==> src/rtl/range_gate_sampler.sv <==
// Range-gate capture: skips a programmable number of ADC samples after a trigger, then
// averages groups of 2^AVG_LOG2 samples into tagged 16-bit FIFO words. Option: RGS_OFFSET_BINARY_EN.
module range_gate_sampler #(
   parameter int SAMPLE_W = 14,
   parameter int AVG_LOG2 = 2,
   parameter int DEPTH    = 120,
   parameter int DELAY_W  = 8
) (
   input  logic                mainclk,
   input  logic                rstb,
   input  logic                trigger,
   input  logic [DELAY_W-1:0]  gate_delay,
   input  logic [SAMPLE_W-1:0] adc_data,
   input  logic                adc_valid,
   input  logic                fifo_full,
   output logic                fifo_wr_en,
   output logic [15:0]         fifo_data,
   output logic                busy,
   output logic                done,
   output logic                overflow,
   output logic [1:0]          state_dbg
);

   localparam int         ACC_W    = SAMPLE_W + AVG_LOG2;
   localparam logic [3:0] GRP_LAST = 4'((1 << AVG_LOG2) - 1);
   localparam logic [7:0] DEPTH_C  = 8'(DEPTH);

   typedef enum logic [1:0] {S_IDLE, S_DELAY, S_ACCUM, S_DONE} state_t;

   state_t               state_q, state_d;
   logic                 trig_q, trig_prev_q;
   logic [DELAY_W-1:0]   dly_cnt_q, dly_cnt_d;
   logic [3:0]           grp_cnt_q, grp_cnt_d;
   logic [7:0]           word_cnt_q, word_cnt_d;
   logic [1:0]           seq_q, seq_d;
   logic [ACC_W-1:0]     acc_q, acc_d;
   logic                 wr_en_q, wr_en_d;
   logic [15:0]          data_q, data_d;
   logic                 ovf_q, ovf_d;

   logic                 trig_edge;
   logic [ACC_W-1:0]     sample_ext;
   logic [ACC_W-1:0]     sum;
   logic [SAMPLE_W-1:0]  avg;
`ifdef RGS_OFFSET_BINARY_EN
   logic signed [SAMPLE_W-1:0] sample_s;
`endif

   // Trigger passes through an input register; the edge is taken between that register and its previous value.
   assign trig_edge = trig_q & ~trig_prev_q;

   always_comb begin
`ifdef RGS_OFFSET_BINARY_EN
      sample_s   = {~adc_data[SAMPLE_W-1], adc_data[SAMPLE_W-2:0]};
      sample_ext = ACC_W'(sample_s);
      sum        = acc_q + sample_ext;
      avg        = SAMPLE_W'($signed(sum) >>> AVG_LOG2);
`else
      sample_ext = ACC_W'(adc_data);
      sum        = acc_q + sample_ext;
      avg        = SAMPLE_W'(sum >> AVG_LOG2);
`endif
   end

   // fifo_wr_en is a push-only strobe: fifo_full is sampled on the same edge that forms the word;
   // a full FIFO drops the word and sets the sticky overflow flag, the capture never stalls.
   always_comb begin
      state_d    = state_q;
      dly_cnt_d  = dly_cnt_q;
      grp_cnt_d  = grp_cnt_q;
      word_cnt_d = word_cnt_q;
      seq_d      = seq_q;
      acc_d      = acc_q;
      wr_en_d    = 1'b0;
      data_d     = data_q;
      ovf_d      = ovf_q;
      case (state_q)
         S_IDLE: begin
            if (trig_edge) begin
               state_d    = S_DELAY;
               dly_cnt_d  = gate_delay;
               ovf_d      = 1'b0;
               word_cnt_d = 8'd0;
               seq_d      = 2'd0;
               acc_d      = '0;
               grp_cnt_d  = 4'd0;
            end
         end
         S_DELAY: begin
            if (dly_cnt_q == '0) begin
               state_d = S_ACCUM;
            end else if (adc_valid) begin
               dly_cnt_d = dly_cnt_q - DELAY_W'(1);
               if (dly_cnt_q == DELAY_W'(1)) state_d = S_ACCUM;
            end
         end
         S_ACCUM: begin
            if (word_cnt_q == DEPTH_C) begin
               state_d = S_DONE;
            end else if (adc_valid) begin
               if (grp_cnt_q == GRP_LAST) begin
                  data_d     = {seq_q, avg[13:0]};
                  wr_en_d    = ~fifo_full;
                  ovf_d      = ovf_q | fifo_full;
                  acc_d      = '0;
                  grp_cnt_d  = 4'd0;
                  seq_d      = seq_q + 2'd1;
                  word_cnt_d = word_cnt_q + 8'd1;
               end else begin
                  acc_d     = sum;
                  grp_cnt_d = grp_cnt_q + 4'd1;
               end
            end
         end
         S_DONE:  state_d = S_IDLE;
         default: state_d = S_IDLE;
      endcase
   end

   always_ff @(posedge mainclk or negedge rstb) begin
      if (!rstb) begin
         state_q     <= S_IDLE;
         trig_q      <= 1'b0;
         trig_prev_q <= 1'b0;
         dly_cnt_q   <= '0;
         grp_cnt_q   <= 4'd0;
         word_cnt_q  <= 8'd0;
         seq_q       <= 2'd0;
         acc_q       <= '0;
         wr_en_q     <= 1'b0;
         data_q      <= 16'd0;
         ovf_q       <= 1'b0;
      end else begin
         state_q     <= state_d;
         trig_q      <= trigger;
         trig_prev_q <= trig_q;
         dly_cnt_q   <= dly_cnt_d;
         grp_cnt_q   <= grp_cnt_d;
         word_cnt_q  <= word_cnt_d;
         seq_q       <= seq_d;
         acc_q       <= acc_d;
         wr_en_q     <= wr_en_d;
         data_q      <= data_d;
         ovf_q       <= ovf_d;
      end
   end

   assign fifo_wr_en = wr_en_q;
   assign fifo_data  = data_q;
   assign overflow   = ovf_q;
   assign busy       = (state_q == S_DELAY) || (state_q == S_ACCUM);
   assign done       = (state_q == S_DONE);
   assign state_dbg  = state_q;

endmodule
==> config.mk <==
export PLATFORM = asap7
export DESIGN_NAME = range_gate_sampler
export DESIGN_NICKNAME = d
export VERILOG_FILES = /design/src/rtl/range_gate_sampler.sv
export SDC_FILE = /design/constraint.sdc
export NUM_CORES = 1
export LEC_CHECK = 0
export ABC_AREA = 1
export BUFFER_PORTS_ARGS = -buffer_cell BUFx2_ASAP7_75t_R
export CORE_MARGIN = 0.75
export CORE_UTILIZATION = 59
export CORNER = WC
export CTS_BUF_LIST = BUFx8_ASAP7_75t_R
export DETAILED_ROUTE_END_ITERATION = 6
export PLACE_DENSITY_LB_ADDON = 0.2
export SYNTH_ARGS = -nofsm -noshare
export SYNTH_HDL_FRONTEND = slang
export SYNTH_SLANG_ARGS = --single-unit
==> constraint.sdc <==
# times in ps, capacitances in fF
create_clock -name mainclk -period 470 [get_ports mainclk]
set_input_delay 47 -clock mainclk [delete_from_list [all_inputs] [get_ports mainclk]]
set_output_delay 47 -clock mainclk [all_outputs]
set_load 10 [all_outputs]
==> results.md, run 1 <==
* Gate Count Post-Synth at 509
* Top FF cell, synth: DFFASRHQNx1
* Cell with the most instances after synthesis: INVx1
* Final period util at 0.9669
* Max Slew Vio Count at 0
* Tmin final at 454.4 ps
* Routed WL at approximately 1100 um
* DR DRC count at 0
* First-pass GRT wire length at about 1900 um
* Max-cap violations at 0
* Largest net degree at the start of global routing at 45
* Die Ht at 12.03 um
* Net Sw Power at 323.6 uW
* Wire per inst at ~1.6 um
* Post-synthesis sequential area ratio at 0.3474
* Htree depth at 3
* Leak at 802.9 nW
* Worst Hold Class: primary input to flop
* Power consumption at 686.3 uW
* Max Clock Freq at around 2200 MHz
* Synth-to-Final Area Change at 16.64%
* Final number of setup-violating endpoints at 0
* Row count at 38
* Clock power share at 0.156
* Clock sink count at 60
* Power per Cell Area at about 9000 nW/um^2
* Cell variety after synth at 31
* CP required at around 500 ps
* Placed Area at 73.83 um^2
* Post-synth top cells: INVx1, NAND2x1, NOR2x1
* Area leader, netlist: DFFASRHQNx1
* Clock buffer depth at 2
* Bufs and invs on worst path at 0
* Worst relative slew slack at 0.3434
* Critical path type: flop to flop
* Async S/R FF share, synth at 1.000
* Port Buffer Count at 48
* Clock Latency Late Sink at 75 ps
* Flop and latch count out of synthesis at 60
* DRT M2 WL at between 400 and 500 um
* TritonCTS buffer count at 9
* Via count at 4,472
* Core Region at around 110 um^2
* Syn_area_per_cell at 0.1286 um^2
* Clock transition at path regs at 22 ps
* Final Wtd Congestion at 0.5383
* Vias per cell at 6.237
* Setup TNS at 0 ps
* CTS root buf: BUFx8
* Int Power at 361.9 uW
* Number of global-route vias before repair at 4,393
* Initial Util at 0.6091
* Final hold violations at 0
* Status: completed
* Initial DRC count at 47
* Biggest cell delay along the critical path at 131 ps
* Total GRT Usage at 0.09976
* Final hold slack at about 5.3 ps
* Transition time at the pin with the least slew margin at 210.1 ps
* CP endpoint kind: flop
* Layout cell share with drive strength beyond 1 at 0.2605
* WL M3 at 589 um
* Slowest CP cell: DFFASRHQNx1
* Dpl hpwl at 869.8 um
* Data arrival, critical path at roughly 500 ps
* Sequential power share at 0.246
* Mapped cell area at 65.46 um^2
* Logic pwr share at 0.598
* Total I/O pin count at 49
* Global route overflow at 0
* Area contributors post-synth: DFFASRHQNx1, NAND2x1, NOR2x1
* Max layer used: M5
* M4 WL at 81 um
* DIE WIDTH at ~12 um
* Final Skew at 4.756 ps
* Share of Yosys cell area claimed by the top area cell type at 0.3474
* Post-route ant nets at 0
* Worst path cell trace: XNOR2x2 > NAND2x1 > OAI21x1 > AOI21x1 > XNOR2x2 > NAND2x1 > OA21x2
* N_diodes at 0
* Peak VDD IR at 4.567 mV
* Yosys warnings at 1
* Full die area at between 100 and 150 um^2
* CP Launch Type: flop
* TritonCTS clock tree: done
* Cell area after layout at 76.36 um^2
* Delay-heaviest family, CP: XOR/XNOR gates
* Nets at 663
* Worst-path maximum fanout at 6
* Net Sw Frac at 0.4715
* RSZ-0062 raised after global routing: no
* First drt pass iteration count at 2
## flip-flops by register name (all words and copies together) (netlist names)
register / cells
seq_q: 2
acc_q: 16
overflow: 1
fifo_wr_en: 1
grp_cnt_q: 4
trig_prev_q: 1
trig_q: 1
dly_cnt_q: 8
state_dbg: 2
word_cnt_q: 8
fifo_data: 16
## final timing paths
kind,from,to,slack (ps),depth (start not counted)
max,acc_q[1],fifo_data[3],16,7
min,gate_delay[7],dly_cnt_q[7],5,3
max reg2reg,acc_q[1],fifo_data[3],16,7
min reg2reg,trig_q,trig_prev_q,76,1
max in group asynchronous,rstb,state_dbg[1],322,2
min in group asynchronous,rstb,fifo_data[8],10,1
## logic make-up (layout without fill, tap and decap cells)
group                     Yosys count  after routing  share of synthesized area
AOI/OAI and AO/OA                 131            131                     0.2238
xor gates and xnor gates           39             39                    0.09555
buffers and inverters             101            174                    0.08263
DFF                                60             60                     0.3474
other                               1             60                  0.0006682
and+or+nand+nor                   177            177                     0.2499
## cell usage in the layout, fill, tap and decap left out, types with 17 or more instances in the layout
cell / n
INVx1: 84
NAND2x1: 73
NOR2x1: 62
BUFx2: 62
DFFASRHQNx1: 60
TIEHIx1: 60
OAI21x1: 46
AOI21x1: 37
XOR2x2: 28
AO21x1: 21
OA21x2: 17
## layout make-up
type                            count  area (um^2)
Tie cell                           60        2.624
Sequential cell                    60        22.74
Clock buffer                       11        1.925
Tap cell                           76        2.216
Clock inverter                      5       0.2479
Timing Repair Buffer               69        5.190
Inverter                           89        4.068
Multi-Input combinational cell    347        37.34
Fill cell                         568        31.13
## metal layers
metal  global-route usage  up-vias
M6                      0        0
M5                0.02532        0
M7                      0        -
M2                 0.2188     2467
M1                      -     1787
M4                0.02527       38
M3                 0.2153      180
## power by group through the flow
stage	combinational [mW]	clock, mW	sequential [mW]
after floorplan	0.359	0	0.168
after global placement	0.401	0	0.172
after detailed placement	0.405	0	0.173
after CTS	0.411	0.109	0.169
after global routing	0.430	0.113	0.171
final	0.411	0.107	0.169
## worst reg2reg max path: stages (launching register included)
cell         delay, ps
DFFASRHQNx1        131
XNOR2x2             80
NAND2x1             21
OAI21x1             24
AOI21x1             39
XNOR2x2             69
NAND2x1             20
OA21x2              39
## through the flow
stage | utilization | cells | setup WS, ps
after global routing | 0.7104 | 717 | 5.259
after detailed placement | 0.6869 | 697 | 16.45
after floorplan | - | 568 | 16.36
after CTS | 0.7101 | 717 | 11.30
final | 0.7104 | 717 | 15.56
after global placement | 0.6869 | 697 | 26.63
## what timing repair did
action	4_1_cts	5_1_grt
endpoints found under the hold margin	1	0
hold buffers	2	0
resized for setup	1	2
setup buffers	2	0
setup endpoints to repair	1	2
pin swaps	0	0
(Power assumes the default switching activity.)
==> inputs of run 2 (changes only) <==
BUFFER_PORTS_ARGS = -buffer_cell BUFx4_ASAP7_75t_R   (was -buffer_cell BUFx2_ASAP7_75t_R)
==> run 2 against run 1 <==
  * Non-clock buffer count shrank 2
  * Sequential power is essentially flat
  * Die area did not move
  * Combinational power grew 1%
  * Critical endpoint is now busy
==> results.md, run 2 (synthesis results as in run 1) <==
* Initial Util at 0.6091 (unchanged)
* Transition time at the pin with the least slew margin at 214.2 ps (was 210.1 ps)
* Critical R2R Capture: fifo_data[3] (unchanged)
* Final Skew at 4.656 ps (was 4.756 ps)
* Total I/O pin count at 49 (unchanged)
* Final hold violations at 0 (unchanged)
* CTS root buf: BUFx8 (unchanged)
* CP required at 423 ps (was 514 ps)
* Logic pwr share at 0.597 (was 0.598)
* Clock power share at 0.159 (was 0.156)
* Setup TNS at 0 ps (unchanged)
* Max Clock Freq at 2205 MHz (was 2201 MHz)
* Placed instance count at 694 (was 697)
* First-pass GRT wire length at 1916 um (was 1936 um)
* Clock Latency Late Sink at 75 ps (about the same)
* Core Region at 107.5 um^2 (unchanged)
* Via count at 4,498 (was 4,472)
* Htree depth at 3 (unchanged)
* Post-route setup slack at 16.56 ps (was 15.56 ps)
* Final Wtd Congestion at 0.5467 (was 0.5383)
* Finished Layout Cells at 715 (was 717)
* Net Sw Frac at 0.4689 (was 0.4715)
* Die Ht at 12.03 um (unchanged)
* R2r setup slk at 17 ps (was 16 ps)
* Global route overflow at 0 (unchanged)
* TritonCTS buffer count at 9 (unchanged)
* Final period util at 0.9648 (was 0.9669)
* First drt pass iteration count at 4 (was 2)
* Routed WL at 1111 um (was 1120 um)
* TritonCTS clock tree: done (unchanged)
* Total GRT Usage at 0.09916 (was 0.09976)
* N_diodes at 0 (unchanged)
* Worst Hold Class: primary input to flop (unchanged)
* Dpl hpwl at 850.3 um (was 869.8 um)
* Sequential power share at 0.244 (was 0.246)
* Net Sw Power at 326.9 uW (was 323.6 uW)
* Int Power at 369.5 uW (was 361.9 uW)
* Max Slew Vio Count at 0 (unchanged)
* Tmin final at 453.4 ps (was 454.4 ps)
* Hold_sp: trigger (was gate_delay[7])
* Full die area at 144.8 um^2 (unchanged)
* Final number of setup-violating endpoints at 0 (unchanged)
* Clock sink count at 60 (unchanged)
* Worst-path maximum fanout at 8 (was 6)
* Max-cap violations at 0 (unchanged)
* Clock buffer depth at 2 (unchanged)
* CP endpoint kind: primary output (was flop)
* Dpl ws at 16.11 ps (was 16.45 ps)
* Peak VDD IR at 4.658 mV (was 4.567 mV)
* Leak at 857.9 nW (was 802.9 nW)
* Synth-to-Final Area Change at 18.75% (was 16.64%)
* Row count at 38 (unchanged)
* Worst relative slew slack at 0.3306 (was 0.3434)
* Hold EP: trig_q (was dly_cnt_q[7])
* Vias per cell at 6.291 (was 6.237)
* RSZ-0062 raised after global routing: no (unchanged)
* Worst R2R Path Depth at 7 (unchanged)
* Nets at 661 (was 663)
* Power per Cell Area at 8969 nW/um^2 (was 8988 nW/um^2)
* Initial DRC count at 59 (was 47)
* Largest net degree at the start of global routing at 61 (was 45)
* Clock transition at path regs at 21 ps (was 22 ps)
* Layout cell share with drive strength beyond 1 at 0.2613 (was 0.2605)
* Status: completed (unchanged)
* Most frequent cells in the layout: INVx1, NAND2x1, NOR2x1, DFFASRHQNx1, TIEHIx1 (was INVx1, NAND2x1, NOR2x1, BUFx2)
* DIE WIDTH at 12.03 um (unchanged)
* DR DRC count at 0 (unchanged)
* # fillers at 587 (was 568)
* Wire per inst at 1.554 um (was 1.562 um)
* Commonest non-fill, non-tap cell in the layout: INVx1 (unchanged)
* Critical path type: flop to primary output (was flop to flop)
* Number of global-route vias before repair at 4,401 (was 4,393)
* Data arrival, critical path at 406 ps (was 498 ps)
* Post-route ant nets at 0 (unchanged)
* Port Buffer Count at 48 (unchanged)
* Worst r2r src: acc_q[1] (unchanged)
* CP Launch Type: flop (unchanged)
* Cell count of the worst hold path at 2 (was 3)
## run 2: cell count changes in the layout (fill, tap and decap cells not counted), moves of 2 or more
cell,change
BUFx6f,+2
BUFx2,-49
BUFx3,-2
BUFx4,+48
BUFx5,-2
INVx1,-3
INVx2,+2
## run 2: power by group through the flow
stage	Sequential [mW]	Clock, mW	Combinational, mW
6_report	0.170	0.111	0.416
5_1_grt	0.173	0.117	0.437
4_1_cts	0.170	0.112	0.415
3_5_place_dp	0.173	0	0.411
3_3_place_gp	0.172	0	0.407
2_1_floorplan	0.168	0	0.359
## run 2: worst max path at each step
stage	startpoint	slack (ps)	cells after the start	end
finish	state_dbg[1]	17	6	busy
global route	word_cnt_q[5]	1	7	word_cnt_q[2]
CTS	state_dbg[1]	0.08	6	busy
detailed placement	state_dbg[1]	16	7	word_cnt_q[5]
global placement	acc_q[1]	25	7	fifo_data[3]
floorplan	state_dbg[1]	16	8	dly_cnt_q[3]
## run 2: cell type report
class	count	area (um^2)	share of cell area
Tap cell	76	2.216	0.02851
Tie cell	60	2.624	0.03376
Clock buffer	11	1.925	0.02476
Clock inverter	5	0.3208	0.004126
Sequential cell	60	22.74	0.2926
Multi-Input combinational cell	347	37.32	0.4801
Timing Repair Buffer	67	6.517	0.08383
Inverter	89	4.068	0.05233
## run 2: metal layers
metal,global-route usage,up-vias,wire length [um]
M7,0,-,0
M6,0,0,0
M5,0.02673,0,29
M4,0.02391,40,82
M3,0.2078,208,571
M2,0.2249,2467,428
M1,-,1783,-
## run 2: critical path, cell delays in order (launching register included)
cell and delay [ps]:
DFFASRHQNx1 127, INVx4 22, NOR2x1 33, INVx2 31, BUFx4f 44, NAND2x2 17, BUFx4 56
## run 2: what timing repair did
action | in CTS | in global routing
hold endpoints to repair | 1 | 0
endpoints found under the setup margin | 1 | 16
hold buffers | 1 | 0
gates resized for setup | 0 | 3
setup buffers | 2 | 2
pin swaps | 0 | 1
## run 2: through the flow
| step | util | area, um^2 | power [mW] | hold slack, ps |
|---|---|---|---|---|
| 5_1_grt | 0.7233 | 77.74 | 0.7262 | 7.327 |
| 4_1_cts | 0.7200 | 77.39 | 0.6971 | 9.684 |
| 2_1_floorplan | - | 68.10 | 0.5274 | 18.75 |
| 3_3_place_gp | 0.6971 | 74.93 | 0.5790 | 65.73 |
| 6_report | 0.7233 | 77.74 | 0.6972 | 11.34 |
| 3_5_place_dp | 0.6971 | 74.93 | 0.5838 | 65.69 |
==> inputs of run 3 (changes only) <==
RECOVER_POWER = 100   (was unset)
==> run 3 against run 2 <==
  * The run now ends with max-slew violations unresolved
  * Clock power hardly changed
  * Cell count stayed put
  * Sequential share of layout area is 0.28 points higher
  * Setup slack worse by 0.55 ps
==> results.md, run 3 (synthesis results as in run 1) <==
* Placed Area at 74.93 um^2 (unchanged)
* CTS root buf: BUFx8 (unchanged)
* Data arrival, critical path at 407 ps (was 406 ps)
* CP Launch Type: flop (unchanged)
* Clock Latency Late Sink at 75 ps (about the same)
* Post-route setup slack at 16.01 ps (was 16.56 ps)
* Final Skew at 4.593 ps (was 4.656 ps)
* Critical path type: flop to primary output (unchanged)
* Routed WL at 1112 um (was 1111 um)
* Nets at 661 (unchanged)
* Wire per inst at 1.555 um (was 1.554 um)
* N_diodes at 0 (unchanged)
* Largest net degree at the start of global routing at 61 (unchanged)
* Final hold slack at 11.21 ps (was 11.34 ps)
* Worst relative slew slack at -0.2507 (was 0.3306)
* Commonest non-fill, non-tap cell in the layout: INVx1 (unchanged)
* M4 WL at 83 um (was 82 um)
* TritonCTS buffer count at 9 (unchanged)
* Max-cap violations at 0 (unchanged)
* Final Wtd Congestion at 0.5467 (unchanged)
* DRT M2 WL at 426 um (was 428 um)
* Full die area at 144.8 um^2 (unchanged)
* Row count at 38 (unchanged)
* TritonCTS clock tree: done (unchanged)
* Total I/O pin count at 49 (unchanged)
* First-pass GRT wire length at 1916 um (unchanged)
* RSZ-0062 raised after global routing: no (unchanged)
* Failing checks: max-slew violations
* Critical R2R Capture: fifo_data[3] (unchanged)
* DIE WIDTH at 12.03 um (unchanged)
* Setup TNS at 0 ps (unchanged)
* DR DRC count at 0 (unchanged)
* Final hold violations at 0 (unchanged)
* Layout cell share with drive strength beyond 1 at 0.2582 (was 0.2613)
* Status: finished with violations (was completed)
* Leak at 823.0 nW (was 857.9 nW)
* Htree depth at 3 (unchanged)
* Tmin final at 454.0 ps (was 453.4 ps)
* Transition time at the pin with the least slew margin at 400.2 ps (was 214.2 ps)
* R2r setup slk at 17 ps (about the same)
* Cell area after layout at 77.01 um^2 (was 77.74 um^2)
* CP startpoint: state_dbg[1] (unchanged)
* Clock buffer depth at 2 (unchanged)
* Worst Hold Class: primary input to flop (unchanged)
* Power consumption at 690.4 uW (was 697.2 uW)
* CP required at 423 ps (about the same)
* Final period util at 0.9659 (was 0.9648)
* Total GRT Usage at 0.09916 (unchanged)
* Final number of setup-violating endpoints at 0 (unchanged)
* Power per Cell Area at 8965 nW/um^2 (was 8969 nW/um^2)
* Global route overflow at 0 (unchanged)
* Worst R2R Path Depth at 7 (unchanged)
* Post-route ant nets at 0 (unchanged)
* Dpl hpwl at 850.3 um (unchanged)
* WL M3 at 570 um (was 571 um)
* Worst-path maximum fanout at 8 (unchanged)
* Dpl ws at 16.11 ps (unchanged)
* Initial Util at 0.6091 (unchanged)
* Critical Path Sink: busy (unchanged)
* Worst r2r src: acc_q[1] (unchanged)
* Number of global-route vias before repair at 4,401 (unchanged)
* Vias per cell at 6.312 (was 6.291)
* Most frequent cells in the layout: INVx1, NAND2x1, NOR2x1, DFFASRHQNx1, TIEHIx1 (unchanged)
* Port Buffer Count at 48 (unchanged)
* Max Slew Vio Count at 61 (was 0)
* Via count at 4,513 (was 4,498)
* Clock transition at path regs at 21 ps (about the same)
* First drt pass iteration count at 4 (unchanged)
* Initial DRC count at 53 (was 59)
* Core Region at 107.5 um^2 (unchanged)
* CP endpoint kind: primary output (unchanged)
* Die Ht at 12.03 um (unchanged)
* Clock sink count at 60 (unchanged)
* Max Clock Freq at 2203 MHz (was 2205 MHz)
* Synth-to-Final Area Change at 17.64% (was 18.75%)
* Peak VDD IR at 4.645 mV (was 4.658 mV)
[run 3: changes by cell type in the layout (fill, tap and decap cells not counted)]
cell     delta
INVx2       -1
NAND2x2     -1
BUFx2      +23
BUFx4      -22
BUFx3       -1
NAND2x1     +1
INVx1       +1
[run 3: area by class of cell]
type | count | area (um^2)
clock inverters | 5 | 0.3208
fillers | 604 | 30.47
well taps | 76 | 2.216
repair buffers | 67 | 5.861
clock buffers | 11 | 1.925
multi-input cells | 347 | 37.27
tie cells | 60 | 2.624
inverters | 89 | 4.053
flip-flops and latches | 60 | 22.74
[run 3: what timing repair did]
| item | 4_1_cts | 5_1_grt |
|---|---|---|
| pin swaps | 0 | 1 |
| hold buffers | 1 | 0 |
| cloned | 0 | 0 |
| setup buffers | 2 | 2 |
| gates resized for setup | 0 | 3 |
| endpoints found under the setup margin | 1 | 16 |
| hold endpoints to repair | 1 | 0 |
[run 3: worst min-delay path by stage]
stage	start	end	slack, ps	cells past startpoint
after CTS	trigger	trig_q	10	2
after global placement	trigger	trig_q	66	1
final	trigger	trig_q	11	2
after detailed placement	trigger	trig_q	66	1
after global routing	trigger	trig_q	7	2
after floorplan	rstb	acc_q[0]	19	0
[run 3: per-layer routing]
layer / vias to the layer above / part of all wire / GRT usage
M2: 2481 / 0.38 / 0.2249
M1: 1783 / - / -
M3: 206 / 0.51 / 0.2078
M5: 0 / 0.028 / 0.02673
M7: - / 0 / 0
M6: 0 / 0 / 0
M4: 43 / 0.075 / 0.02391
[run 3: through the flow]
| step | instances | util |
|---|---|---|
| floorplan | 568 | - |
| global placement | 694 | 0.6971 |
| detailed placement | 694 | 0.6971 |
| CTS | 713 | 0.7200 |
| global route | 715 | 0.7165 |
| finish | 715 | 0.7165 |
[run 3: report_power, final]
group	total (mW)	leakage, nW	internal (mW)	switching [mW]
clock	0.111	40.5	0.0644	0.0464
sequential	0.170	121	0.138	0.0322
combinational	0.409	662	0.161	0.248
[run 3: critical path: stages (launching register included)]
cell         delay (ps)
DFFASRHQNx1         127
INVx4                22
NOR2x1               33
INVx2                31
BUFx4f               44
NAND2x2              17
BUFx4                56
